This run uses the IHP SG13G2 PDK with a modified .lib file. The gates' delay, capacitance and power values were changed, so the results differ from those of the original IHP SG13G2. The other PDK files (.lef, .gds, wire RC) are unchanged.

[src/rtl/dm_lsu_ctrl.sv]
// dm_lsu_ctrl - load/store controller between the core memory stage and a
// word-organised data memory (combinational read, write on posedge).
//
// State table
//   state   | meaning
//   --------+-----------------------------------------------------------
//   S_IDLE  | ready for a request; loads, SW and errors finish in 1 cycle
//   S_MERGE | writing back the read-modified word of an SB/SH
//
// Ports
//   clk_i, rst_n_i       clock, async active-low reset
//   req_i, we_i          request strobe, 1 = store
//   funct3_i             RISC-V access width (B/H/W/BU/HU)
//   addr_i, wd_i         byte address, right-aligned store data
//   ready_o              request accepted this cycle when high
//   valid_o, err_o       completion pulse, err_o qualifies a rejected access
//   rdata_o              last successful load result
//   mem_addr_o, mem_wd_o, mem_we_o, mem_rd_i   data memory port
module dm_lsu_ctrl #(
    parameter int AW = 6
) (
    input  logic        clk_i,
    input  logic        rst_n_i,
    input  logic        req_i,
    input  logic        we_i,
    input  logic [2:0]  funct3_i,
    input  logic [31:0] addr_i,
    input  logic [31:0] wd_i,
    output logic        ready_o,
    output logic        valid_o,
    output logic        err_o,
    output logic [31:0] rdata_o,
    output logic [31:0] mem_addr_o,
    output logic [31:0] mem_wd_o,
    output logic        mem_we_o,
    input  logic [31:0] mem_rd_i
);

    typedef enum logic {S_IDLE, S_MERGE} state_e;

    state_e         state_q, state_d;
    logic           valid_q, valid_d;
    logic           err_q, err_d;
    logic [31:0]    rdata_q, rdata_d;
    logic [31:0]    mword_q, mword_d;
    logic [15:0]    mwd_q, mwd_d;
    logic [AW-1:0]  midx_q, midx_d;
    logic [1:0]     mlane_q, mlane_d;
    logic           mhalf_q, mhalf_d;

    logic           is_half, is_word, legal, misal, acc_err;
    logic [7:0]     ld_byte;
    logic [15:0]    ld_half;
    logic [31:0]    ld_val;
    logic [31:0]    mmask, merged;

    // Access decode and error detection
    always_comb begin
        is_half = (funct3_i[1:0] == 2'b01);
        is_word = (funct3_i == 3'b010);
        if (we_i) legal = (funct3_i == 3'b000) || (funct3_i == 3'b001) || (funct3_i == 3'b010);
        else      legal = (funct3_i == 3'b000) || (funct3_i == 3'b001) || (funct3_i == 3'b010)
                       || (funct3_i == 3'b100) || (funct3_i == 3'b101);
        misal   = (is_half && addr_i[0]) || (is_word && (addr_i[1:0] != 2'b00));
        acc_err = !legal || misal;
    end

    // Load lane extraction and extension
    always_comb begin
        ld_byte = 8'(mem_rd_i >> {addr_i[1:0], 3'b000});
        ld_half = addr_i[1] ? mem_rd_i[31:16] : mem_rd_i[15:0];
        case (funct3_i)
            3'b000:  ld_val = {{24{ld_byte[7]}}, ld_byte};
            3'b100:  ld_val = {24'h0, ld_byte};
            3'b001:  ld_val = {{16{ld_half[15]}}, ld_half};
            3'b101:  ld_val = {16'h0, ld_half};
            default: ld_val = mem_rd_i;
        endcase
    end

    // Lane replacement for the write-back of a sub-word store
    always_comb begin
        if (mhalf_q) mmask = 32'h0000_FFFF << {mlane_q[1], 4'b0000};
        else         mmask = 32'h0000_00FF << {mlane_q, 3'b000};
        merged = (mword_q & ~mmask) | (({16'h0, mwd_q} << {mlane_q, 3'b000}) & mmask);
    end

    always_comb begin
        state_d    = state_q;
        valid_d    = 1'b0;
        err_d      = 1'b0;
        rdata_d    = rdata_q;
        mword_d    = mword_q;
        mwd_d      = mwd_q;
        midx_d     = midx_q;
        mlane_d    = mlane_q;
        mhalf_d    = mhalf_q;
        ready_o    = 1'b0;
        mem_addr_o = addr_i;
        mem_wd_o   = wd_i;
        mem_we_o   = 1'b0;
        case (state_q)
            S_IDLE: begin
                ready_o = 1'b1;
                if (req_i) begin
                    valid_d = 1'b1;
                    if (acc_err) begin
                        err_d = 1'b1;
                    end else if (!we_i) begin
                        rdata_d = ld_val;
                    end else if (is_word) begin
                        mem_we_o = 1'b1;
                    end else begin
                        // Sub-word store: snapshot the word now, write it back next cycle
                        valid_d = 1'b0;
                        mword_d = mem_rd_i;
                        mwd_d   = wd_i[15:0];
                        midx_d  = addr_i[AW+1:2];
                        mlane_d = addr_i[1:0];
                        mhalf_d = is_half;
                        state_d = S_MERGE;
                    end
                end
            end
            S_MERGE: begin
                mem_addr_o = {{(30-AW){1'b0}}, midx_q, 2'b00};
                mem_wd_o   = merged;
                mem_we_o   = 1'b1;
                valid_d    = 1'b1;
                state_d    = S_IDLE;
            end
            default: state_d = S_IDLE;
        endcase
    end

    always_ff @(posedge clk_i or negedge rst_n_i) begin
        if (!rst_n_i) begin
            state_q <= S_IDLE;
            valid_q <= 1'b0;
            err_q   <= 1'b0;
            rdata_q <= '0;
            mword_q <= '0;
            mwd_q   <= '0;
            midx_q  <= '0;
            mlane_q <= '0;
            mhalf_q <= 1'b0;
        end else begin
            state_q <= state_d;
            valid_q <= valid_d;
            err_q   <= err_d;
            rdata_q <= rdata_d;
            mword_q <= mword_d;
            mwd_q   <= mwd_d;
            midx_q  <= midx_d;
            mlane_q <= mlane_d;
            mhalf_q <= mhalf_d;
        end
    end

    assign valid_o = valid_q;
    assign err_o   = err_q;
    assign rdata_o = rdata_q;

endmodule
[config.mk]
export PLATFORM = ihp-sg13g2
export DESIGN_NAME = dm_lsu_ctrl
export DESIGN_NICKNAME = d
export VERILOG_FILES = /design/src/rtl/dm_lsu_ctrl.sv
export SDC_FILE = /design/constraint.sdc
export NUM_CORES = 1
export LEC_CHECK = 0
export BUFFER_PORTS_ARGS = -buffer_cell sg13g2_buf_2
export CORE_UTILIZATION = 35
export CTS_CLUSTER_DIAMETER = 150
export DETAILED_ROUTE_END_ITERATION = 6
export GPL_TIMING_DRIVEN = 1
export HOLD_SLACK_MARGIN = 0.02
export LIB_FILES = /design/modified/sg13g2_stdcell_typ_1p20V_25C.lib
export PLACE_DENSITY = 0.61
export SETUP_SLACK_MARGIN = 0.1
export SLEW_MARGIN = 20
export SYNTH_ARGS = -nofsm -noshare
export SYNTH_HDL_FRONTEND = slang
export SYNTH_SLANG_ARGS = --single-unit
[constraint.sdc]
create_clock -name clk_i -period 2.19 [get_ports clk_i]
set_input_delay 0.657 -clock clk_i [delete_from_list [all_inputs] [get_ports clk_i]]
set_output_delay 0.657 -clock clk_i [all_outputs]
set_load 0.05 [all_outputs]
[ihp-sg13g2_excerpts/config.mk]
# Some lines of ihp-sg13g2/config.mk
# The design's config.mk overrides what is set with ?=.
export DONT_USE_CELLS += \
sg13g2_lgcp_1 \
sg13g2_sighold \
sg13g2_slgcp_1 \
sg13g2_dfrbp_2
export MIN_ROUTING_LAYER    ?= Metal2
export MAX_ROUTING_LAYER    ?= Metal5
[ihp-sg13g2_excerpts/tech.lef]
# Some lines of ihp-sg13g2/lef/sg13g2_tech.lef
LAYER Metal1
  TYPE ROUTING ;
  DIRECTION HORIZONTAL ;
  PITCH 0.42 ;
  WIDTH 0.16 ;
END Metal1
LAYER Metal2
  TYPE ROUTING ;
  DIRECTION VERTICAL ;
  PITCH 0.48 ;
  WIDTH 0.20 ;
END Metal2
LAYER Metal3
  TYPE ROUTING ;
  DIRECTION HORIZONTAL ;
  PITCH 0.42 ;
  WIDTH 0.20 ;
END Metal3
LAYER Metal4
  TYPE ROUTING ;
  DIRECTION VERTICAL ;
  PITCH 0.48 ;
  WIDTH 0.20 ;
END Metal4
LAYER Metal5
  TYPE ROUTING ;
  DIRECTION HORIZONTAL ;
  PITCH 0.42 ;
  WIDTH 0.20 ;
END Metal5
# Some lines of ihp-sg13g2/lef/sg13g2_stdcell.lef
SITE CoreSite
  CLASS CORE ;
  SIZE 0.48 BY 3.78 ;
END CoreSite
[ihp-sg13g2_excerpts/setRC.tcl]
# Some lines of ihp-sg13g2/setRC.tcl
# Resistance in kohm and capacitance in pF, per um of wire. Final timing uses extracted values instead.
set_layer_rc -layer Metal2 -resistance 2.53519E-03 -capacitance 1.69121E-04
set_layer_rc -layer Metal3 -resistance 1.54329E-03 -capacitance 1.82832E-04
set_layer_rc -layer Metal4 -resistance 6.31424E-04 -capacitance 1.66454E-04
set_layer_rc -layer Metal5 -resistance 6.84051E-04 -capacitance 8.57431E-05
set_wire_rc -signal -resistance 2.07259E-03 -capacitance 1.73072E-04
set_wire_rc -clock -resistance 2.48603E-03 -capacitance 1.44812E-04
[ihp-sg13g2_excerpts/modified/cells.lib]
/* modified .lib: these are not the original PDK's values */
/* Excerpt of the modified library that the flow read. It holds, for a selection of cell families,
   the type with the most instances after synthesis of the first run. It also covers part of the
   worst setup path after layout of the first run. Some of that path's arcs have their delay table,
   with only the index points near the path's slews and loads. Further tables are examples, with
   their first few index points only. Other cells, attributes and tables are omitted. */
/* /design/modified/sg13g2_stdcell_typ_1p20V_25C.lib (modified) */
library (sg13g2_stdcell_typ_1p20V_25C) {
  delay_model : table_lookup;
  capacitive_load_unit (1,pf);
  leakage_power_unit : "1pW";
  time_unit : "1ns";
  voltage_unit : "1V";
  nom_voltage : 1.2;
  power_lut_template (POWER_7x7ds1) {
    variable_1 : input_transition_time;
    variable_2 : total_output_net_capacitance;
  }
  lu_table_template (TIMING_DELAY_7x7ds1) {
    variable_1 : input_net_transition;
    variable_2 : total_output_net_capacitance;
  }
  power_lut_template (passive_POWER_7x1ds1) {
    variable_1 : input_transition_time;
  }
  cell (sg13g2_a22oi_1) {
    area : 10.8486;
    cell_leakage_power : 323.555;
    pin (Y) {
      direction : "output";
      function : "!((A1*A2)+(B1*B2))";
      max_capacitance : 0.3;
      timing () {
        related_pin : "A1";
        timing_sense : negative_unate;
        timing_type : combinational;
        cell_rise (TIMING_DELAY_7x7ds1) {
          index_1 ("0.0186, 0.0966, 0.174");
          index_2 ("0.001, 0.0234, 0.039");
          values ( \
            "0.0567791, 0.194827, 0.289528", \
            "0.0861294, 0.229799, 0.324891", \
            "0.103583, 0.258908, 0.354851" \
          );
        }
      }
      internal_power () {
        related_pin : "B2";
        rise_power (POWER_7x7ds1) {
          index_1 ("0.0186, 0.0966");
          index_2 ("0.001, 0.0234");
          values ( \
            "0.00180286, 0.0019731", \
            "0.00161837, 0.00181556" \
          );
        }
      }
    }
    pin (A1) {
      direction : "input";
      capacitance : 0.00279325;
    }
    pin (A2) {
      direction : "input";
      capacitance : 0.00278612;
    }
    pin (B1) {
      direction : "input";
      capacitance : 0.00273408;
    }
    pin (B2) {
      direction : "input";
      capacitance : 0.00271385;
    }
  }
  cell (sg13g2_and2_1) {
    area : 9.072;
    cell_leakage_power : 357.786;
    pin (X) {
      direction : "output";
      function : "(A*B)";
      max_capacitance : 0.3;
      timing () {
        related_pin : "A";
        timing_sense : positive_unate;
        timing_type : combinational;
        cell_rise (TIMING_DELAY_7x7ds1) {
          index_1 ("0.0186, 0.0966");
          index_2 ("0.001, 0.0234, 0.039");
          values ( \
            "0.123976, 0.252603, 0.334328", \
            "0.184171, 0.314618, 0.396201" \
          );
        }
      }
    }
    pin (A) {
      direction : "input";
      capacitance : 0.00289852;
    }
    pin (B) {
      direction : "input";
      capacitance : 0.00289118;
    }
  }
  cell (sg13g2_buf_1) {
    area : 7.2576;
    cell_leakage_power : 155.547;
    pin (X) {
      direction : "output";
      function : "A";
      max_capacitance : 0.3;
    }
    pin (A) {
      direction : "input";
      capacitance : 0.0026029;
    }
  }
  cell (sg13g2_buf_4) {
    area : 14.5152;
    pin (X) {
      direction : "output";
      function : "A";
      max_capacitance : 1.2;
      timing () {
        related_pin : "A";
        timing_sense : positive_unate;
        timing_type : combinational;
        cell_rise (TIMING_DELAY_7x7ds1) {
          index_1 ("0.0966, 0.174, 0.3294");
          index_2 ("0.001, 0.0936");
          values ( \
            "0.149707, 0.251841", \
            "0.188952, 0.294374", \
            "0.247401, 0.359961" \
          );
        }
      }
    }
    pin (A) {
      direction : "input";
      capacitance : 0.00425747;
    }
  }
  cell (sg13g2_dfrbpq_1) {
    area : 48.9888;
    cell_leakage_power : 924.034;
    pin (Q) {
      direction : "output";
      function : "IQ";
      max_capacitance : 0.3;
    }
    pin (CLK) {
      direction : "input";
      capacitance : 0.00235423;
      internal_power () {
        rise_power (passive_POWER_7x1ds1) {
          index_1 ("0.0186, 0.0966");
          values ( \
            "0.00817463, 0.00788877" \
          );
        }
      }
    }
    pin (D) {
      direction : "input";
      capacitance : 0.00120668;
    }
    pin (RESET_B) {
      direction : "input";
      capacitance : 0.00432366;
    }
    ff (IQ,IQN) {
      clear : "RESET_B'";
      clocked_on : "CLK";
      next_state : "D";
    }
  }
  cell (sg13g2_dfrbpq_2) {
    area : 50.8032;
    pin (Q) {
      direction : "output";
      function : "IQ";
      max_capacitance : 0.6;
      timing () {
        related_pin : "CLK";
        timing_sense : non_unate;
        timing_type : rising_edge;
        cell_fall (TIMING_DELAY_7x7ds1) {
          index_1 ("0.0186, 0.0966, 0.174");
          index_2 ("0.001, 0.0468");
          values ( \
            "0.205159, 0.281878", \
            "0.251379, 0.328009", \
            "0.282516, 0.35914" \
          );
        }
      }
    }
    pin (CLK) {
      direction : "input";
      capacitance : 0.0023622;
    }
    pin (D) {
      direction : "input";
      capacitance : 0.00120979;
    }
    pin (RESET_B) {
      direction : "input";
      capacitance : 0.00436111;
    }
    ff (IQ,IQN) {
      clear : "RESET_B'";
      clocked_on : "CLK";
      next_state : "D";
    }
  }
  cell (sg13g2_inv_1) {
    area : 5.4432;
    cell_leakage_power : 87.5744;
    pin (Y) {
      direction : "output";
      function : "!(A)";
      max_capacitance : 0.3;
      timing () {
        related_pin : "A";
        timing_sense : negative_unate;
        timing_type : combinational;
        cell_rise (TIMING_DELAY_7x7ds1) {
          index_1 ("0.0186, 0.0966, 0.174");
          index_2 ("0.001, 0.0234");
          values ( \
            "0.0376334, 0.155361", \
            "0.0728951, 0.233104", \
            "0.0905105, 0.294685" \
          );
        }
      }
    }
    pin (A) {
      direction : "input";
      capacitance : 0.00332624;
    }
  }
  cell (sg13g2_mux2_1) {
    area : 18.144;
    cell_leakage_power : 665.115;
    pin (X) {
      direction : "output";
      function : "(!S*A0)+(S*A1)";
      max_capacitance : 0.3;
      internal_power () {
        related_pin : "S";
        rise_power (POWER_7x7ds1) {
          index_1 ("0.0186, 0.0966, 0.174");
          index_2 ("0.001, 0.0234, 0.039");
          values ( \
            "0.00825986, 0.00860621, 0.00863123", \
            "0.00817674, 0.00850552, 0.00855867", \
            "0.00814835, 0.0084127, 0.00846876" \
          );
        }
      }
    }
    pin (A0) {
      direction : "input";
      capacitance : 0.00272494;
    }
    pin (A1) {
      direction : "input";
      capacitance : 0.00282692;
    }
    pin (S) {
      direction : "input";
      capacitance : 0.0049493;
    }
  }
  cell (sg13g2_mux2_2) {
    area : 19.9584;
    pin (X) {
      direction : "output";
      function : "(!S*A0)+(S*A1)";
      max_capacitance : 0.6;
      timing () {
        related_pin : "A1";
        timing_sense : positive_unate;
        timing_type : combinational;
        cell_fall (TIMING_DELAY_7x7ds1) {
          index_1 ("0.0186, 0.0966, 0.174");
          index_2 ("0.001, 0.0468");
          values ( \
            "0.19321, 0.339256", \
            "0.247995, 0.394617", \
            "0.293728, 0.443697" \
          );
        }
      }
    }
    pin (A0) {
      direction : "input";
      capacitance : 0.00271664;
    }
    pin (A1) {
      direction : "input";
      capacitance : 0.00281776;
    }
    pin (S) {
      direction : "input";
      capacitance : 0.00494134;
    }
  }
  cell (sg13g2_nand2_1) {
    area : 7.2576;
    cell_leakage_power : 218.551;
    pin (Y) {
      direction : "output";
      function : "!(A*B)";
      max_capacitance : 0.3;
      timing () {
        related_pin : "A";
        timing_sense : negative_unate;
        timing_type : combinational;
        cell_rise (TIMING_DELAY_7x7ds1) {
          index_1 ("0.0186, 0.0966");
          index_2 ("0.001, 0.0234");
          values ( \
            "0.0318052, 0.121604", \
            "0.0611878, 0.181318" \
          );
        }
      }
    }
    pin (A) {
      direction : "input";
      capacitance : 0.00288593;
    }
    pin (B) {
      direction : "input";
      capacitance : 0.00297812;
    }
  }
  cell (sg13g2_nor2b_1) {
    area : 9.072;
    cell_leakage_power : 341.276;
    pin (Y) {
      direction : "output";
      function : "!(A+!B_N)";
      max_capacitance : 0.3;
      timing () {
        related_pin : "A";
        timing_sense : negative_unate;
        timing_type : combinational;
        cell_rise (TIMING_DELAY_7x7ds1) {
          index_1 ("0.0186, 0.0966, 0.174");
          index_2 ("0.001, 0.0234, 0.039");
          values ( \
            "0.052983, 0.252132, 0.387384", \
            "0.0873812, 0.30504, 0.440464", \
            "0.105924, 0.355203, 0.492764" \
          );
        }
      }
    }
    pin (A) {
      direction : "input";
      capacitance : 0.00315736;
    }
    pin (B_N) {
      direction : "input";
      capacitance : 0.0024472;
    }
  }
  cell (sg13g2_o21ai_1) {
    area : 9.072;
    cell_leakage_power : 193.759;
    pin (Y) {
      direction : "output";
      function : "!((A1+A2)*B1)";
      max_capacitance : 0.3;
      timing () {
        related_pin : "A1";
        timing_sense : negative_unate;
        timing_type : combinational;
        cell_rise (TIMING_DELAY_7x7ds1) {
          index_1 ("0.0186, 0.0966");
          index_2 ("0.001, 0.0234, 0.039");
          values ( \
            "0.0768677, 0.257171, 0.380632", \
            "0.109651, 0.294437, 0.418223" \
          );
        }
      }
    }
    pin (A1) {
      direction : "input";
      capacitance : 0.0028321;
    }
    pin (A2) {
      direction : "input";
      capacitance : 0.0028061;
    }
    pin (B1) {
      direction : "input";
      capacitance : 0.00269609;
    }
  }
  cell (sg13g2_or2_1) {
    area : 9.072;
    cell_leakage_power : 152.81;
    pin (X) {
      direction : "output";
      function : "(A+B)";
      max_capacitance : 0.3;
      timing () {
        related_pin : "A";
        timing_sense : positive_unate;
        timing_type : combinational;
        cell_rise (TIMING_DELAY_7x7ds1) {
          index_1 ("0.0186, 0.0966, 0.174");
          index_2 ("0.001, 0.0234, 0.039");
          values ( \
            "0.0992054, 0.21532, 0.291762", \
            "0.164614, 0.281649, 0.358185", \
            "0.206795, 0.325361, 0.401824" \
          );
        }
      }
    }
    pin (A) {
      direction : "input";
      capacitance : 0.00246875;
    }
    pin (B) {
      direction : "input";
      capacitance : 0.00229712;
    }
  }
}
The following results are with the modified .lib, not the original.
# == Word level (Yosys, flattened, before mapping) ==
# Cells that the tools add are included.
# classes
n_reduce_logical,13
n_mux,24
n_shift,4
bitwise_logic,8
n_eq_ne,5
# op_table
op,n
one-hot mux 32 bit (4 select lines),1
2-to-1 mux 32 bit,3
AND 32 bit,2
inverter 32 bit,1
bitwise OR 32 bit,1
<< shifter 16 x 5 -> 32 bit,1
"<< shifter 16 x 5 -> 32 bit, first input constant",1
"<< shifter 8 x 5 -> 32 bit, first input constant",1
right shift 32 x 5 -> 8 bit,1
2-to-1 mux 1 bit,16
2-to-1 mux 16 bit,1
"equality test 3 bit, second input constant",2
logical OR 1 bit,6
one-hot mux 1 bit (2 select lines),3
AND reduction 5 bit,1
inverter 1 bit,4
AND reduction 4 bit,1
"equality test 3 x 1 -> 1 bit, second input constant",1
"equality test 3 x 2 -> 1 bit, second input constant",1
zero test 3 bit,1
"equality test 2 x 1 -> 1 bit, second input constant",1
logical AND 1 bit,2
nonzero test 2 bit,1
zero test 1 bit,1
# word_totals
ff_bits,92
out_inout_bits,100
inputBits,103
word_cells,63

# == Depth between registers and ports, before layout ==
# Gate-level depths: netlist of the first run.
# depth
ltp_word,11
depth_mapped,9
mapped_depth_nobuf,5

# == Worst setup path before layout of the first run ==
# No wires, ideal clock.
# synth_timing
kind,register to output
from,reg state_q
to,out mem_we_o
setup_slack_ps,-179
stages_incl_launch_ff,5
n_path_buf,2
t_arrival_ps,1712
required_ps,1533
path_cell_list,dfrbpq_1 -> buf_1 -> buf_1 -> inv_1 -> nand2_1
# synth_between
elab_chain_len,2
# synth_lines
item,line,rtl
"start, declared",41,"state_e state_q, state_d;"
"start signal, assigned",148,state_q <= state_d;
inverter 1 bit (no source line),-,
one-hot mux 1 bit (2 select lines) (*),102,case (state_q)
"end, declared",35,"output logic mem_we_o,"
# Every way passes the cells marked *; elsewhere a longest branch is shown, timed or not.

# == Worst setup path in the final report of the first run ==
# layout_timing
from,reg mlane_q[0]
to,out mem_wd_o[25]
# layout_between
elab_chain_len,6
word_cells_on_any_way,8
cone_classes,shift (2); mux (2); bitwise (4)
# layout_lines
item,line,rtl
"start, declared",48,"logic [1:0] mlane_q, mlane_d;"
"start signal, assigned",155,mlane_q <= mlane_d;
<< shifter 8 x 5 -> 32 bit,84,"else mmask = 32'h0000_00FF << {mlane_q, 3'b000};"
2-to-1 mux 32 bit,83,"if (mhalf_q) mmask = 32'h0000_FFFF << {mlane_q[1], 4'b0000};"
inverter 32 bit,85,"merged = (mword_q & ~mmask) | (({16'h0, mwd_q} << {mlane_q, 3'b000}) & mmask);"
AND 32 bit,85,
bitwise OR 32 bit (*),85,
2-to-1 mux 32 bit (*),102,
"end, declared",34,"output logic [31:0] mem_wd_o,"
# Marks and branches as above.

# == The excerpt's cells in the synthesized netlist of the first run ==
# synth_cell_usage
cell_type,n,total_area_um2
mux2_1,105,1905.1
dfrbpq_1,92,4507.0
nor2b_1,30,272.2
nand2_1,30,217.7
a22oi_1,29,314.6
buf_1,27,196.0
and2_1,18,163.3
inv_1,16,87.1
o21ai_1,10,90.7
or2_1,5,45.4
buf_4,4,58.1
other types (14),134,1411.6
total,500,9268.7

# == Cell delays on the worst setup path of the routed design of the first run ==
# Loads are pin plus wire capacitance. Wire resistance can move a delay away from a plain table lookup.
# layout_path_start
kind,register to output
launch_clk_at_ns,0.4316
# layout_path_arcs
cell_type,arc,edge_in_out,wire_delay_in_ns,in_slew_ns,load_pF,arc_delay_ns,t_out_ns
dfrbpq_2,CLK to Q,rise to fall,0.0000,0.0423,0.0357,0.2769,0.7086
o21ai_1,A1 to Y,fall to rise,0.0002,0.0826,0.0118,0.1927,0.9015
buf_4,A to X,rise to rise,0.0001,0.1770,0.0517,0.2474,1.1490
mux2_1,S to X,rise to fall,0.0002,0.0938,0.0087,0.3192,1.4684
mux2_2,A1 to X,fall to fall,0.0001,0.0844,0.0108,0.2707,1.7392
buf_8,A to X,fall to fall,0.0001,0.0784,0.0540,0.1465,1.8857
# layout_path_end
t_arrival_ns,1.8866
required_ns,1.5330
setup_slack_ns,-0.3536

The following results are with the modified .lib, not the original.
==> flow_summary.html, run 1 <==
<table>
<tr><th>Metric</th><th>Value</th></tr>
<tr><th colspan="2">Die</th></tr>
<tr><td>Core Footprint</td><td>0.0258 mm^2</td></tr>
<tr><td>Well tap count</td><td>0</td></tr>
<tr><td>Die Height</td><td>198 um</td></tr>
<tr><td>Die span in x</td><td>198 um</td></tr>
<tr><td>Io pins</td><td>203</td></tr>
<tr><td>Number of cell rows</td><td>42</td></tr>
<tr><td>Initial Utilization</td><td>0.360</td></tr>
<tr><td>Die Outline Area</td><td>0.0391 mm^2</td></tr>
<tr><th colspan="2">GRT</th></tr>
<tr><td>Initial antenna violation count</td><td>0</td></tr>
<tr><td>Remaining global-route overflow</td><td>0</td></tr>
<tr><td>Global-route wire length before repair</td><td>37100 um</td></tr>
<tr><td>GR Util All Layers</td><td>0.0851</td></tr>
<tr><td>Maximum number of pins on one net before global-route repair</td><td>17</td></tr>
<tr><td>Number of global-route vias before repair</td><td>4987</td></tr>
<tr><th colspan="2">Clock network</th></tr>
<tr><td>Clock tree from TritonCTS</td><td>built</td></tr>
<tr><td>Number of buffers created by CTS</td><td>17</td></tr>
<tr><td>Worst-path clk slew</td><td>0.04 ns</td></tr>
<tr><td>Library cell used as clock root buffer</td><td>buf_8</td></tr>
<tr><td>Number of levels in the clock H-tree</td><td>4</td></tr>
<tr><td>Maximum root-to-sink buffer count</td><td>2</td></tr>
<tr><td>Clock sink count</td><td>92</td></tr>
<tr><td>Clock latency at the later pin of the worst-skew pair</td><td>0.43 ns</td></tr>
<tr><td>Number of buffers added to fix hold violations after cts</td><td>0</td></tr>
<tr><th colspan="2">Status</th></tr>
<tr><td>Violated checks</td><td>fanout limit, setup timing</td></tr>
<tr><td>Result of the run</td><td>complete, but fails checks</td></tr>
<tr><th colspan="2">Critical path</th></tr>
<tr><td>Slowest library cell on the worst path</td><td>mux2_1</td></tr>
<tr><td>Required time reported for the critical path endpoint</td><td>1.53 ns</td></tr>
<tr><td>Worst stage delay on the critical path</td><td>0.32 ns</td></tr>
<tr><td>CP cell instances</td><td>o21ai_1, buf_4, mux2_1, mux2_2, buf_8</td></tr>
<tr><td>Top fanout value on the critical path</td><td>6</td></tr>
<tr><td>Arrival @ worst endpoint</td><td>1.89 ns</td></tr>
<tr><td>Critical path's top delay family</td><td>multiplexers</td></tr>
<tr><td>Type of the worst setup path</td><td>reg2out</td></tr>
<tr><td>Number of buffer and inverter stages on the critical path</td><td>2</td></tr>
<tr><td>Startpoint of the most critical setup path</td><td>mlane_q[0]</td></tr>
<tr><td>Worst R2R Start</td><td>state_q</td></tr>
<tr><td>Critical Path Start Type</td><td>flip-flop</td></tr>
<tr><td>Type of element capturing the critical path</td><td>primary output</td></tr>
<tr><th colspan="2">Routing</th></tr>
<tr><td>Drt first pass iters</td><td>4</td></tr>
<tr><td>DRC viols</td><td>0</td></tr>
<tr><td>Metal4 layer wire length in the routed design</td><td>327 um</td></tr>
<tr><td>Routed via count divided by cell count</td><td>5.80</td></tr>
<tr><td>Routed wire length</td><td>26400 um</td></tr>
<tr><td>Post-DRT Antenna Nets</td><td>0</td></tr>
<tr><td>Initial DRC count</td><td>223</td></tr>
<tr><td>Top sig layer</td><td>Metal4</td></tr>
<tr><td>Detailed-routed wire length on Metal3</td><td>12000 um</td></tr>
<tr><td>Vias</td><td>4631</td></tr>
<tr><td>Metal2 WL</td><td>14100 um</td></tr>
<tr><td>Avg WL per Cell</td><td>33.0 um</td></tr>
<tr><th colspan="2">Pwr</th></tr>
<tr><td>Worst ir drop on vdd</td><td>16.9 mV</td></tr>
<tr><td>Leakage power of the design</td><td>1230 nW</td></tr>
<tr><td>Total power of the final layout</td><td>5.11 mW</td></tr>
<tr><td>Total power per unit cell area</td><td>366 mW/mm^2</td></tr>
<tr><th colspan="2">STA</th></tr>
<tr><td>Maximum achievable frequency</td><td>393 MHz</td></tr>
<tr><td>Final slew viol count</td><td>0</td></tr>
<tr><td>Setup skew after layout</td><td>0.00466 ns</td></tr>
<tr><td>Share of the cycle needed by the critical path after routing</td><td>1.16</td></tr>
<tr><td>Hold Vio Cnt, Final</td><td>0</td></tr>
<tr><td>Pins over their fanout limit</td><td>1</td></tr>
<tr><td>Final Setup Violations</td><td>33</td></tr>
<tr><td>Slew of the pin with the lowest slew margin</td><td>0.324 ns</td></tr>
<tr><td>Min cycle time layout</td><td>2.54 ns</td></tr>
<tr><td>PnR worst setup slack</td><td>-0.354 ns</td></tr>
<tr><td>Setup repair after global routing missed its margin</td><td>yes</td></tr>
<tr><td>Tightest slew margin relative to the limit</td><td>0.871</td></tr>
<tr><th colspan="2">Synthesis</th></tr>
<tr><td>Yosys Warn Count</td><td>1</td></tr>
<tr><td>Post-synthesis sequential area ratio</td><td>0.486</td></tr>
<tr><td>Area fraction of the dominant cell type after synthesis</td><td>0.486</td></tr>
<tr><td>Synth Instances</td><td>500</td></tr>
<tr><td>Synthesized area</td><td>0.00927 mm^2</td></tr>
<tr><td>Flip-flop cell with the highest count after synthesis</td><td>dfrbpq_1</td></tr>
<tr><td>Top cells by area, synth</td><td>dfrbpq_1 (49%), mux2_1 (21%), a22oi_1 (3.4%), nor2b_1 (2.9%), a21oi_1 (2.6%)</td></tr>
<tr><td>Number of flip-flops and latches in the synthesized netlist</td><td>92</td></tr>
<tr><td>Average cell area after synthesis</td><td>18.5 um^2</td></tr>
<tr><td>Synth top cells by count</td><td>mux2_1 (105), dfrbpq_1 (92), nand2_1 (30), nor2b_1 (30), a22oi_1 (29)</td></tr>
<tr><td>Cell taking the most area after synthesis</td><td>dfrbpq_1</td></tr>
<tr><td>Leading cell type by number of instances after synthesis</td><td>mux2_1</td></tr>
<tr><td>Net Count, Synth</td><td>603</td></tr>
<tr><td>Number of different library cells in the post-synthesis netlist</td><td>25</td></tr>
<tr><th colspan="2">Finish</th></tr>
<tr><td>Diodes inserted</td><td>0</td></tr>
<tr><td>Final instance area</td><td>0.0140 mm^2</td></tr>
<tr><td>Total number of nets in the final design</td><td>899</td></tr>
<tr><td>Utilization of the core after routing</td><td>0.542</td></tr>
<tr><td>Synth-to-layout area growth</td><td>50.6%</td></tr>
<tr><td>Ratio of cells with drive above 1 in the final layout</td><td>0.425</td></tr>
<tr><th colspan="2">Placement</th></tr>
<tr><td>Instance area at placement</td><td>0.0118 mm^2</td></tr>
<tr><td>IO Port Bufs</td><td>202</td></tr>
<tr><td>Final GP Congestion</td><td>0.522</td></tr>
<tr><td>HPWL reported at the end of detailed placement</td><td>21000 um</td></tr>
<tr><th colspan="2">Worst hold path</th></tr>
<tr><td>Launch instance of the worst min-delay path</td><td>rdata_o[5]</td></tr>
<tr><td>Kind of path behind the tightest hold check</td><td>reg2reg</td></tr>
<tr><th colspan="2">Job</th></tr>
<tr><td>Max-cap violations</td><td>0</td></tr>
</table>
[cell type report]
class	instances	area, um^2
Clock buffer	21	778
Fill cell	1357	11800
Inverter	16	90.7
Multi-Input combinational cell	350	4500
Sequential cell	92	4510
Timing Repair Buffer	319	4080
[sequential cells by signal (all words and copies together), names as in the netlist]
register,count
midx_q,6
mlane_q,2
mword_q,32
rdata_o,32
valid_o,1
err_o,1
mhalf_q,1
mwd_q,16
state_q,1
[worst reg2reg max path, delay by kind of cell, from the launching register on]
family,cells,stage delay (ns)
buffers and inverters,5,0.80
AND/OR/NAND/NOR,3,0.52
flip-flops,1,0.28
AO/OA/AOI/OAI,2,0.18
[report_power, final]
| group | switching [mW] | internal, mW |
|---|---|---|
| Clock | 0.514 | 1.02 |
| Combinational | 0.781 | 0.610 |
| Sequential | 0.162 | 2.02 |
| Total | 1.46 | 3.65 |
[stage by stage]
stage          setup WS (ns)  std cells  hold slack [ns]  setup TNS, ns
2_1_floorplan         0.0344        500            0.418              0
3_3_place_gp         -0.0504        759            0.348         -0.276
3_5_place_dp         -0.0892        759            0.356          -1.31
4_1_cts               -0.314        786            0.371         -10.34
5_1_grt               -0.469        798            0.399         -10.37
6_report              -0.354        798            0.366          -7.06
[routing by layer]
layer   GRT usage  vias to the layer above
Metal3      0.144                       67
Metal5          0                        -
Metal2      0.201                     2116
Metal1          -                     2448
Metal4   0.000227                        0
[repair_timing]
action | in CTS | in global routing
resized for setup | 72 | 124
pin swaps | 16 | 19
endpoints found under the setup margin | 66 | 66
setup buffers | 6 | 12
cloned | 0 | 0
[layout by cell type (no fill, tap or decap), types with 14 or more instances in the layout]
master	Yosys	layout
a22oi_1	29	29
buf_8	3	70
nand3b_1	16	16
buf_4	4	28
nor2b_2	0	24
a21oi_2	0	16
nand2_1	30	28
inv_1	16	14
a221oi_1	14	14
buf_16	0	20
dfrbpq_1	92	88
buf_1	27	65
nand3_1	21	21
buf_2	8	157
mux2_1	105	96
nor2_1	23	19
and2_1	18	18
[logic make-up after synthesis]
group / synth area share
simple gates: 0.160
mux: 0.206
flops: 0.486
compound gates: 0.0962
buf+inv: 0.0523
[worst paths after layout]
path                                 to  slack (ns)  depth (start not counted)
setup / recovery           mem_wd_o[25]       -0.35                          5
hold reg to reg              rdata_o[5]        0.37                          2
hold / removal               rdata_o[5]        0.37                          2
min in group asynchronous    rdata_o[1]        0.55                          1
setup reg to reg             rdata_o[4]        0.25                         10
max in group asynchronous   rdata_o[20]        1.02                          3
(Power assumes the default switching activity.)
==> inputs of run 2 (changes only) <==
PLACE_DENSITY = 0.63   (was 0.61)
clock period = 2.27 ns   (was 2.19 ns; I/O delays follow)
The following results are with the modified .lib, not the original.
==> run 2 against run 1 <==
- the flow still finishes with violations (fanout limit, setup timing)
- critical path depth did not move
- count of clock-buffer cells in the layout did not move
- largest cell class unchanged
- highest routed layer unchanged
- register-to-register slack barely moved
- cell count fell by 0.25%
- largest power group unchanged
==> flow_summary.html, run 2 (synthesis results as in run 1) <==
<table>
<tr><th>Metric</th><th>Value</th></tr>
<tr><th colspan="2">Pwr</th></tr>
<tr><td>Net switching power</td><td>1.39 mW (-4.4%)</td></tr>
<tr><td>Worst ir drop on vdd</td><td>3.91 mV (-77%)</td></tr>
<tr><td>Internal Pwr Total</td><td>3.49 mW (-4.4%)</td></tr>
<tr><td>Combinational fraction of design power</td><td>0.266 (-0.006)</td></tr>
<tr><td>Leakage power of the design</td><td>1220 nW (-0.26%)</td></tr>
<tr><td>Portion of total power attributed to the clock network</td><td>0.303 (+0.003)</td></tr>
<tr><td>Switching Fraction</td><td>0.285 (about the same)</td></tr>
<tr><td>Fraction of power consumed by sequential logic</td><td>0.431 (+0.004)</td></tr>
<tr><td>Total power of the final layout</td><td>4.89 mW (-4.4%)</td></tr>
<tr><td>Total power per unit cell area</td><td>352 mW/mm^2 (-3.8%)</td></tr>
<tr><th colspan="2">STA</th></tr>
<tr><td>Final slew viol count</td><td>0 (unchanged)</td></tr>
<tr><td>Tightest slew margin relative to the limit</td><td>0.885 (+0.0146)</td></tr>
<tr><td>Maximum achievable frequency</td><td>396 MHz</td></tr>
<tr><td>PnR worst setup slack</td><td>-0.253 ns (+0.101 ns)</td></tr>
<tr><td>Final Setup Violations</td><td>32 (-3.0%)</td></tr>
<tr><td>Setup skew after layout</td><td>0.00568 ns (+0.00102 ns)</td></tr>
<tr><td>Setup repair after global routing missed its margin</td><td>yes</td></tr>
<tr><td>Share of the cycle needed by the critical path after routing</td><td>1.11</td></tr>
<tr><td>Slew of the pin with the lowest slew margin</td><td>0.287 ns (-0.0367 ns)</td></tr>
<tr><td>Min cycle time layout</td><td>2.52 ns</td></tr>
<tr><td>Pins over their fanout limit</td><td>1 (unchanged)</td></tr>
<tr><td>Hold Vio Cnt, Final</td><td>0 (unchanged)</td></tr>
<tr><th colspan="2">Routing</th></tr>
<tr><td>Drt first pass iters</td><td>4 (unchanged)</td></tr>
<tr><td>DRC viols</td><td>0 (unchanged)</td></tr>
<tr><td>Routed via count divided by cell count</td><td>5.96 (+2.8%)</td></tr>
<tr><td>Routed wire length</td><td>26400 um (+0.27%)</td></tr>
<tr><td>Vias</td><td>4747 (+2.5%)</td></tr>
<tr><td>Initial DRC count</td><td>219 (-1.8%)</td></tr>
<tr><td>Post-DRT Antenna Nets</td><td>0 (unchanged)</td></tr>
<tr><td>Avg WL per Cell</td><td>33.2 um (+0.52%)</td></tr>
<tr><th colspan="2">Critical path</th></tr>
<tr><td>Required time reported for the critical path endpoint</td><td>1.59 ns (+0.06 ns)</td></tr>
<tr><td>Arrival @ worst endpoint</td><td>1.84 ns (-0.05 ns)</td></tr>
<tr><td>Type of element capturing the critical path</td><td>primary output</td></tr>
<tr><td>Top fanout value on the critical path</td><td>5 (-1)</td></tr>
<tr><td>Worst R2R Start</td><td>state_q</td></tr>
<tr><td>Type of the worst setup path</td><td>reg2out</td></tr>
<tr><td>Startpoint of the most critical setup path</td><td>mlane_q[0]</td></tr>
<tr><td>Critical Path Start Type</td><td>flip-flop</td></tr>
<tr><th colspan="2">Die</th></tr>
<tr><td>Number of cell rows</td><td>42 (unchanged)</td></tr>
<tr><td>Die span in x</td><td>198 um (unchanged)</td></tr>
<tr><td>Initial Utilization</td><td>0.360 (unchanged)</td></tr>
<tr><td>Die Outline Area</td><td>0.0391 mm^2 (unchanged)</td></tr>
<tr><td>Die Height</td><td>198 um (unchanged)</td></tr>
<tr><td>Core Footprint</td><td>0.0258 mm^2 (unchanged)</td></tr>
<tr><td>Well tap count</td><td>0 (unchanged)</td></tr>
<tr><td>Io pins</td><td>203 (unchanged)</td></tr>
<tr><th colspan="2">Clock network</th></tr>
<tr><td>Clock latency at the later pin of the worst-skew pair</td><td>0.43 ns (about the same)</td></tr>
<tr><td>Clock tree from TritonCTS</td><td>built</td></tr>
<tr><td>Number of buffers created by CTS</td><td>17 (unchanged)</td></tr>
<tr><td>Worst-path clk slew</td><td>0.04 ns (about the same)</td></tr>
<tr><td>Maximum root-to-sink buffer count</td><td>2 (unchanged)</td></tr>
<tr><td>Clock sink count</td><td>92 (unchanged)</td></tr>
<tr><td>Number of levels in the clock H-tree</td><td>4 (unchanged)</td></tr>
<tr><td>Library cell used as clock root buffer</td><td>buf_8</td></tr>
<tr><th colspan="2">Job</th></tr>
<tr><td>Max-cap violations</td><td>0 (unchanged)</td></tr>
<tr><th colspan="2">Finish</th></tr>
<tr><td>Leading cell types in the layout, fill and taps excluded</td><td>buf_2 (157), mux2_1 (93), dfrbpq_1 (90), buf_1 (72), buf_8 (58)</td></tr>
<tr><td>Utilization of the core after routing</td><td>0.539 (-0.00331)</td></tr>
<tr><td>Total number of nets in the final design</td><td>897 (-0.22%)</td></tr>
<tr><td>Commonest non-fill, non-tap cell in the layout</td><td>buf_2</td></tr>
<tr><td>Synth-to-layout area growth</td><td>49.7%</td></tr>
<tr><td>Area of the multi-input gates</td><td>0.00448 mm^2 (-0.36%)</td></tr>
<tr><td>Register area</td><td>0.00451 mm^2 (about the same)</td></tr>
<tr><td>Ratio of cells with drive above 1 in the final layout</td><td>0.411 (-0.0140)</td></tr>
<tr><td>Final instance area</td><td>0.0139 mm^2 (-0.61%)</td></tr>
<tr><td>Fillers</td><td>1373 (+1.2%)</td></tr>
<tr><td>Diodes inserted</td><td>0 (unchanged)</td></tr>
<tr><th colspan="2">GRT</th></tr>
<tr><td>Number of global-route vias before repair</td><td>5141 (+3.1%)</td></tr>
<tr><td>Remaining global-route overflow</td><td>0 (unchanged)</td></tr>
<tr><td>Global-route wire length before repair</td><td>39100 um (+5.4%)</td></tr>
<tr><td>Initial antenna violation count</td><td>0 (unchanged)</td></tr>
<tr><td>GR Util All Layers</td><td>0.0891 (+0.00399)</td></tr>
<tr><td>Maximum number of pins on one net before global-route repair</td><td>17 (unchanged)</td></tr>
<tr><th colspan="2">Placement</th></tr>
<tr><td>IO Port Bufs</td><td>202 (unchanged)</td></tr>
<tr><td>HPWL reported at the end of detailed placement</td><td>21100 um (+0.48%)</td></tr>
<tr><td>Final GP Congestion</td><td>0.520 (-0.44%)</td></tr>
<tr><td>Instance area at placement</td><td>0.0117 mm^2 (-0.95%)</td></tr>
<tr><th colspan="2">Status</th></tr>
<tr><td>Violated checks</td><td>fanout limit, setup timing</td></tr>
<tr><td>Result of the run</td><td>complete, but fails checks</td></tr>
<tr><th colspan="2">Worst hold path</th></tr>
<tr><td>Launch instance of the worst min-delay path</td><td>rdata_o[3]</td></tr>
<tr><td>Kind of path behind the tightest hold check</td><td>reg2reg</td></tr>
</table>
run 2: path summary, 6_finish.rpt:
path | cells after the start | slack (ns) | endpoint
worst max-delay path | 5 | -0.25 | mem_wd_o[31]
worst min-delay path | 2 | 0.36 | rdata_o[3]
worst max register to register | 10 | 0.25 | rdata_o[28]
worst min register to register | 2 | 0.36 | rdata_o[3]
max in group asynchronous | 5 | 1.03 | mword_q[7]
min in group asynchronous | 1 | 0.55 | rdata_o[2]
run 2: through the flow:
step           std cells  hold WS [ns]  setup TNS (ns)  setup WS [ns]
5_1_grt              796         0.384           -9.72         -0.372
4_1_cts              792         0.367           -4.48         -0.263
3_3_place_gp         761         0.355          -0.595        -0.0502
3_5_place_dp         763         0.351           -3.27         -0.133
6_report             796         0.364           -6.00         -0.253
2_1_floorplan        500         0.418               0         0.0664
run 2: power by group through the flow:
stage               sequential, mW  clock [mW]  combinational, mW
floorplan                     2.26           0              0.569
global placement              2.11           0               1.13
detailed placement            2.12           0               1.14
CTS                           2.11        1.50               1.27
global route                  2.14        1.56               1.39
finish                        2.11        1.48               1.30
run 2: layout make-up:
type | count | area share
inverters | 16 | 0.00654
multi-input cells | 350 | 0.323
clock buffers | 21 | 0.0561
repair buffers | 317 | 0.289
flip-flops and latches | 92 | 0.325
run 2: layer usage:
| metal | routed length, um | GRT usage | part of all wire | vias up |
|---|---|---|---|---|
| Metal2 | 13400 | 0.216 | 0.51 | 2184 |
| Metal3 | 12100 | 0.146 | 0.46 | 120 |
| Metal5 | 0 | 0 | 0 | - |
| Metal1 | - | - | - | 2443 |
| Metal4 | 921 | 0.00125 | 0.035 | 0 |
run 2: timing repair:
action	CTS	global route
hold buffers	0	0
endpoints found under the hold margin	0	0
pin swaps	30	19
setup buffers	8	5
setup endpoints to repair	67	108
resized for setup	158	37
run 2: worst max-delay path, stage by stage, from the launching register on:
cell	delay [ns]
dfrbpq_2	0.27
o21ai_1	0.17
buf_4	0.23
mux2_1	0.32
mux2_2	0.27
buf_8	0.15
==> inputs of run 3 (changes only) <==
CORE_UTILIZATION = 47   (was 35)
PLACE_DENSITY = 0.81   (was 0.63)
The following results are with the modified .lib, not the original.
==> run 3 against run 2 <==
- highest routed layer unchanged
- largest cell class unchanged
- worst hold slack better by 0.0015 ns
- critical path depth stayed put
- wire length is 0.49% higher
- the flow still finishes with violations (fanout limit, setup timing)
==> flow_summary.html, run 3 (synthesis results as in run 1) <==
<table>
<tr><th>Metric</th><th>Value</th></tr>
<tr><th colspan="2">Die</th></tr>
<tr><td>Core Footprint</td><td>0.0191 mm^2 (-26%)</td></tr>
<tr><td>Io pins</td><td>203 (unchanged)</td></tr>
<tr><td>Number of cell rows</td><td>36 (-14%)</td></tr>
<tr><td>Die Height</td><td>175 um (-11%)</td></tr>
<tr><td>Die span in x</td><td>175 um (-11%)</td></tr>
<tr><td>Initial Utilization</td><td>0.486 (+0.126)</td></tr>
<tr><td>Die Outline Area</td><td>0.0308 mm^2 (-21%)</td></tr>
<tr><td>Well tap count</td><td>0 (unchanged)</td></tr>
<tr><th colspan="2">Routing</th></tr>
<tr><td>Vias</td><td>4927 (+3.8%)</td></tr>
<tr><td>Drt first pass iters</td><td>4 (unchanged)</td></tr>
<tr><td>Initial DRC count</td><td>384 (+75%)</td></tr>
<tr><td>Post-DRT Antenna Nets</td><td>0 (unchanged)</td></tr>
<tr><td>DRC viols</td><td>0 (unchanged)</td></tr>
<tr><td>Metal2 WL</td><td>13700 um (+1.8%)</td></tr>
<tr><td>Metal4 layer wire length in the routed design</td><td>1020 um (+11%)</td></tr>
<tr><td>Avg WL per Cell</td><td>34.0 um (+2.6%)</td></tr>
<tr><td>Routed via count divided by cell count</td><td>6.32 (+5.9%)</td></tr>
<tr><td>Routed wire length</td><td>26600 um (+0.49%)</td></tr>
<tr><td>Detailed-routed wire length on Metal3</td><td>11900 um (-1.7%)</td></tr>
<tr><th colspan="2">Placement</th></tr>
<tr><td>Final GP Congestion</td><td>0.544 (+4.6%)</td></tr>
<tr><td>HPWL reported at the end of detailed placement</td><td>19700 um (-6.6%)</td></tr>
<tr><td>Instance area at placement</td><td>0.0115 mm^2 (-1.1%)</td></tr>
<tr><td>Cell count after placement</td><td>753 (-1.3%)</td></tr>
<tr><td>IO Port Bufs</td><td>202 (unchanged)</td></tr>
<tr><td>Setup Slack @ Placement</td><td>-0.106 ns (+0.0273 ns)</td></tr>
<tr><th colspan="2">Critical path</th></tr>
<tr><td>Depth of the most critical reg-to-reg path</td><td>8 (-2)</td></tr>
<tr><td>Required time reported for the critical path endpoint</td><td>1.59 ns (about the same)</td></tr>
<tr><td>Arrival @ worst endpoint</td><td>1.92 ns (+0.08 ns)</td></tr>
<tr><td>Critical Path Start Type</td><td>flip-flop</td></tr>
<tr><td>Top fanout value on the critical path</td><td>5 (unchanged)</td></tr>
<tr><td>Type of element capturing the critical path</td><td>primary output</td></tr>
<tr><td>FF-to-FF End</td><td>rdata_o[27]</td></tr>
<tr><td>Type of the worst setup path</td><td>reg2out</td></tr>
<tr><td>Worst R2R Start</td><td>state_q</td></tr>
<tr><td>Worst setup slack for register-to-register paths</td><td>0.23 ns (-0.02 ns)</td></tr>
<tr><th colspan="2">Finish</th></tr>
<tr><td>Filler-free cell count of the finished design</td><td>780 (-2.0%)</td></tr>
<tr><td>Leading cell types in the layout, fill and taps excluded</td><td>buf_2 (161), mux2_1 (91), dfrbpq_1 (89), buf_1 (70), buf_8 (55)</td></tr>
<tr><td>Diodes inserted</td><td>0 (unchanged)</td></tr>
<tr><td>Final instance area</td><td>0.0135 mm^2 (-2.9%)</td></tr>
<tr><td>Commonest non-fill, non-tap cell in the layout</td><td>buf_2</td></tr>
<tr><td>Total number of nets in the final design</td><td>881 (-1.8%)</td></tr>
<tr><td>Synth-to-layout area growth</td><td>45.4%</td></tr>
<tr><td>Fillers</td><td>781 (-43%)</td></tr>
<tr><td>Ratio of cells with drive above 1 in the final layout</td><td>0.396 (-0.0147)</td></tr>
<tr><th colspan="2">STA</th></tr>
<tr><td>Setup repair after global routing missed its margin</td><td>yes</td></tr>
<tr><td>Share of the cycle needed by the critical path after routing</td><td>1.15 (+0.0360)</td></tr>
<tr><td>Final slew viol count</td><td>0 (unchanged)</td></tr>
<tr><td>Pins over their fanout limit</td><td>1 (unchanged)</td></tr>
<tr><td>Maximum achievable frequency</td><td>384 MHz (-3.1%)</td></tr>
<tr><td>Setup skew after layout</td><td>0.00951 ns (+0.00383 ns)</td></tr>
<tr><td>WHS</td><td>0.365 ns (+0.00148 ns)</td></tr>
<tr><td>PnR worst setup slack</td><td>-0.335 ns (-0.0816 ns)</td></tr>
<tr><td>Hold Vio Cnt, Final</td><td>0 (unchanged)</td></tr>
<tr><td>Min cycle time layout</td><td>2.60 ns (+0.0816 ns)</td></tr>
<tr><td>Slew of the pin with the lowest slew margin</td><td>0.450 ns (+0.163 ns)</td></tr>
<tr><td>Tightest slew margin relative to the limit</td><td>0.821 (-0.0649)</td></tr>
<tr><td>Final Setup Violations</td><td>32 (unchanged)</td></tr>
<tr><th colspan="2">Clock network</th></tr>
<tr><td>Clock tree from TritonCTS</td><td>built</td></tr>
<tr><td>Worst-path clk slew</td><td>0.04 ns (about the same)</td></tr>
<tr><td>Library cell used as clock root buffer</td><td>buf_8</td></tr>
<tr><td>Clock latency at the later pin of the worst-skew pair</td><td>0.44 ns (about the same)</td></tr>
<tr><td>Number of buffers created by CTS</td><td>17 (unchanged)</td></tr>
<tr><td>Number of buffers added to fix hold violations after cts</td><td>0 (unchanged)</td></tr>
<tr><td>Number of levels in the clock H-tree</td><td>4 (unchanged)</td></tr>
<tr><td>Clock sink count</td><td>92 (unchanged)</td></tr>
<tr><td>Maximum root-to-sink buffer count</td><td>2 (unchanged)</td></tr>
<tr><th colspan="2">Status</th></tr>
<tr><td>Violated checks</td><td>fanout limit, setup timing</td></tr>
<tr><td>Result of the run</td><td>complete, but fails checks</td></tr>
<tr><th colspan="2">GRT</th></tr>
<tr><td>Global-route wire length before repair</td><td>37100 um (-5.1%)</td></tr>
<tr><td>Number of global-route vias before repair</td><td>4977 (-3.2%)</td></tr>
<tr><td>Maximum number of pins on one net before global-route repair</td><td>17 (unchanged)</td></tr>
<tr><td>GR Util All Layers</td><td>0.108 (+0.0188)</td></tr>
<tr><td>Remaining global-route overflow</td><td>0 (unchanged)</td></tr>
<tr><td>Initial antenna violation count</td><td>0 (unchanged)</td></tr>
<tr><th colspan="2">Worst hold path</th></tr>
<tr><td>Launch instance of the worst min-delay path</td><td>rdata_o[3]</td></tr>
<tr><td>Cell count of the worst hold path</td><td>2 (unchanged)</td></tr>
<tr><td>Kind of path behind the tightest hold check</td><td>reg2reg</td></tr>
<tr><td>Endpoint, Worst Hold</td><td>rdata_o[3]</td></tr>
<tr><th colspan="2">Pwr</th></tr>
<tr><td>Worst ir drop on vdd</td><td>11.6 mV (+200%)</td></tr>
<tr><td>Leakage power of the design</td><td>745 nW (-39%)</td></tr>
<tr><td>Total power of the final layout</td><td>4.93 mW (+0.94%)</td></tr>
<tr><td>Total power per unit cell area</td><td>366 mW/mm^2 (+3.9%)</td></tr>
<tr><th colspan="2">Job</th></tr>
<tr><td>Max-cap violations</td><td>0 (unchanged)</td></tr>
</table>
## run 3: cell count changes in the layout (fill, tap and decap cells not counted), moves of 3 or more
cell / previous run / this run
nor2b_1: 10 / 17
buf_4: 27 / 16
nor2b_2: 20 / 13
buf_2: 157 / 161
buf_16: 24 / 20
buf_8: 58 / 55
## run 3: routing by layer
layer	up-vias	share of wire	global-route usage
Metal1	2406	-	-
Metal2	2350	0.51	0.264
Metal3	171	0.45	0.177
Metal5	-	0	0
Metal4	0	0.038	0
## run 3: layout make-up
| cell class | count | area, um^2 | area share |
|---|---|---|---|
| Sequential cell | 92 | 4510 | 0.335 |
| Multi-Input combinational cell | 350 | 4470 | 0.332 |
| Clock buffer | 21 | 778 | 0.0578 |
| Inverter | 16 | 88.9 | 0.00660 |
| Timing Repair Buffer | 301 | 3630 | 0.269 |
## run 3: metrics by stage
step	setup TNS, ns	util
finish	-7.20	0.707
global route	-10.74	0.707
CTS	-5.37	0.685
detailed placement	-1.02	0.605
global placement	-0.0216	0.605
floorplan	0	-
## run 3: where the power goes
part / internal [mW] / total [mW] / switching, mW
combinational: 0.558 / 1.32 / 0.764
clock: 0.985 / 1.48 / 0.498
sequential: 1.95 / 2.13 / 0.175
total: 3.49 / 4.93 / 1.44
## run 3: worst max-delay path, cell delays in order (launching register included)
cell      delay, ns
dfrbpq_2       0.31
buf_8          0.15
mux2_1         0.28
mux2_1         0.29
mux2_2         0.30
buf_8          0.15
## run 3: worst max path at each step
stage                from           end  slack (ns)  depth (start not counted)
2_1_floorplan   addr_i[1]      mem_we_o        0.07                          5
3_3_place_gp    addr_i[1]      mem_we_o       -0.02                          6
3_5_place_dp    addr_i[0]   rdata_o[27]       -0.11                          7
4_1_cts        mlane_q[0]  mem_wd_o[25]       -0.32                          5
5_1_grt        mlane_q[0]  mem_wd_o[25]       -0.44                          5
6_report       mlane_q[0]  mem_wd_o[25]       -0.33                          5
## run 3: timing repair
| item | in CTS | in global routing |
|---|---|---|
| setup buffers | 4 | 2 |
| endpoints found under the setup margin | 57 | 55 |
| gates resized for setup | 113 | 56 |
| pin swaps | 33 | 7 |
| hold endpoints to repair | 0 | 0 |
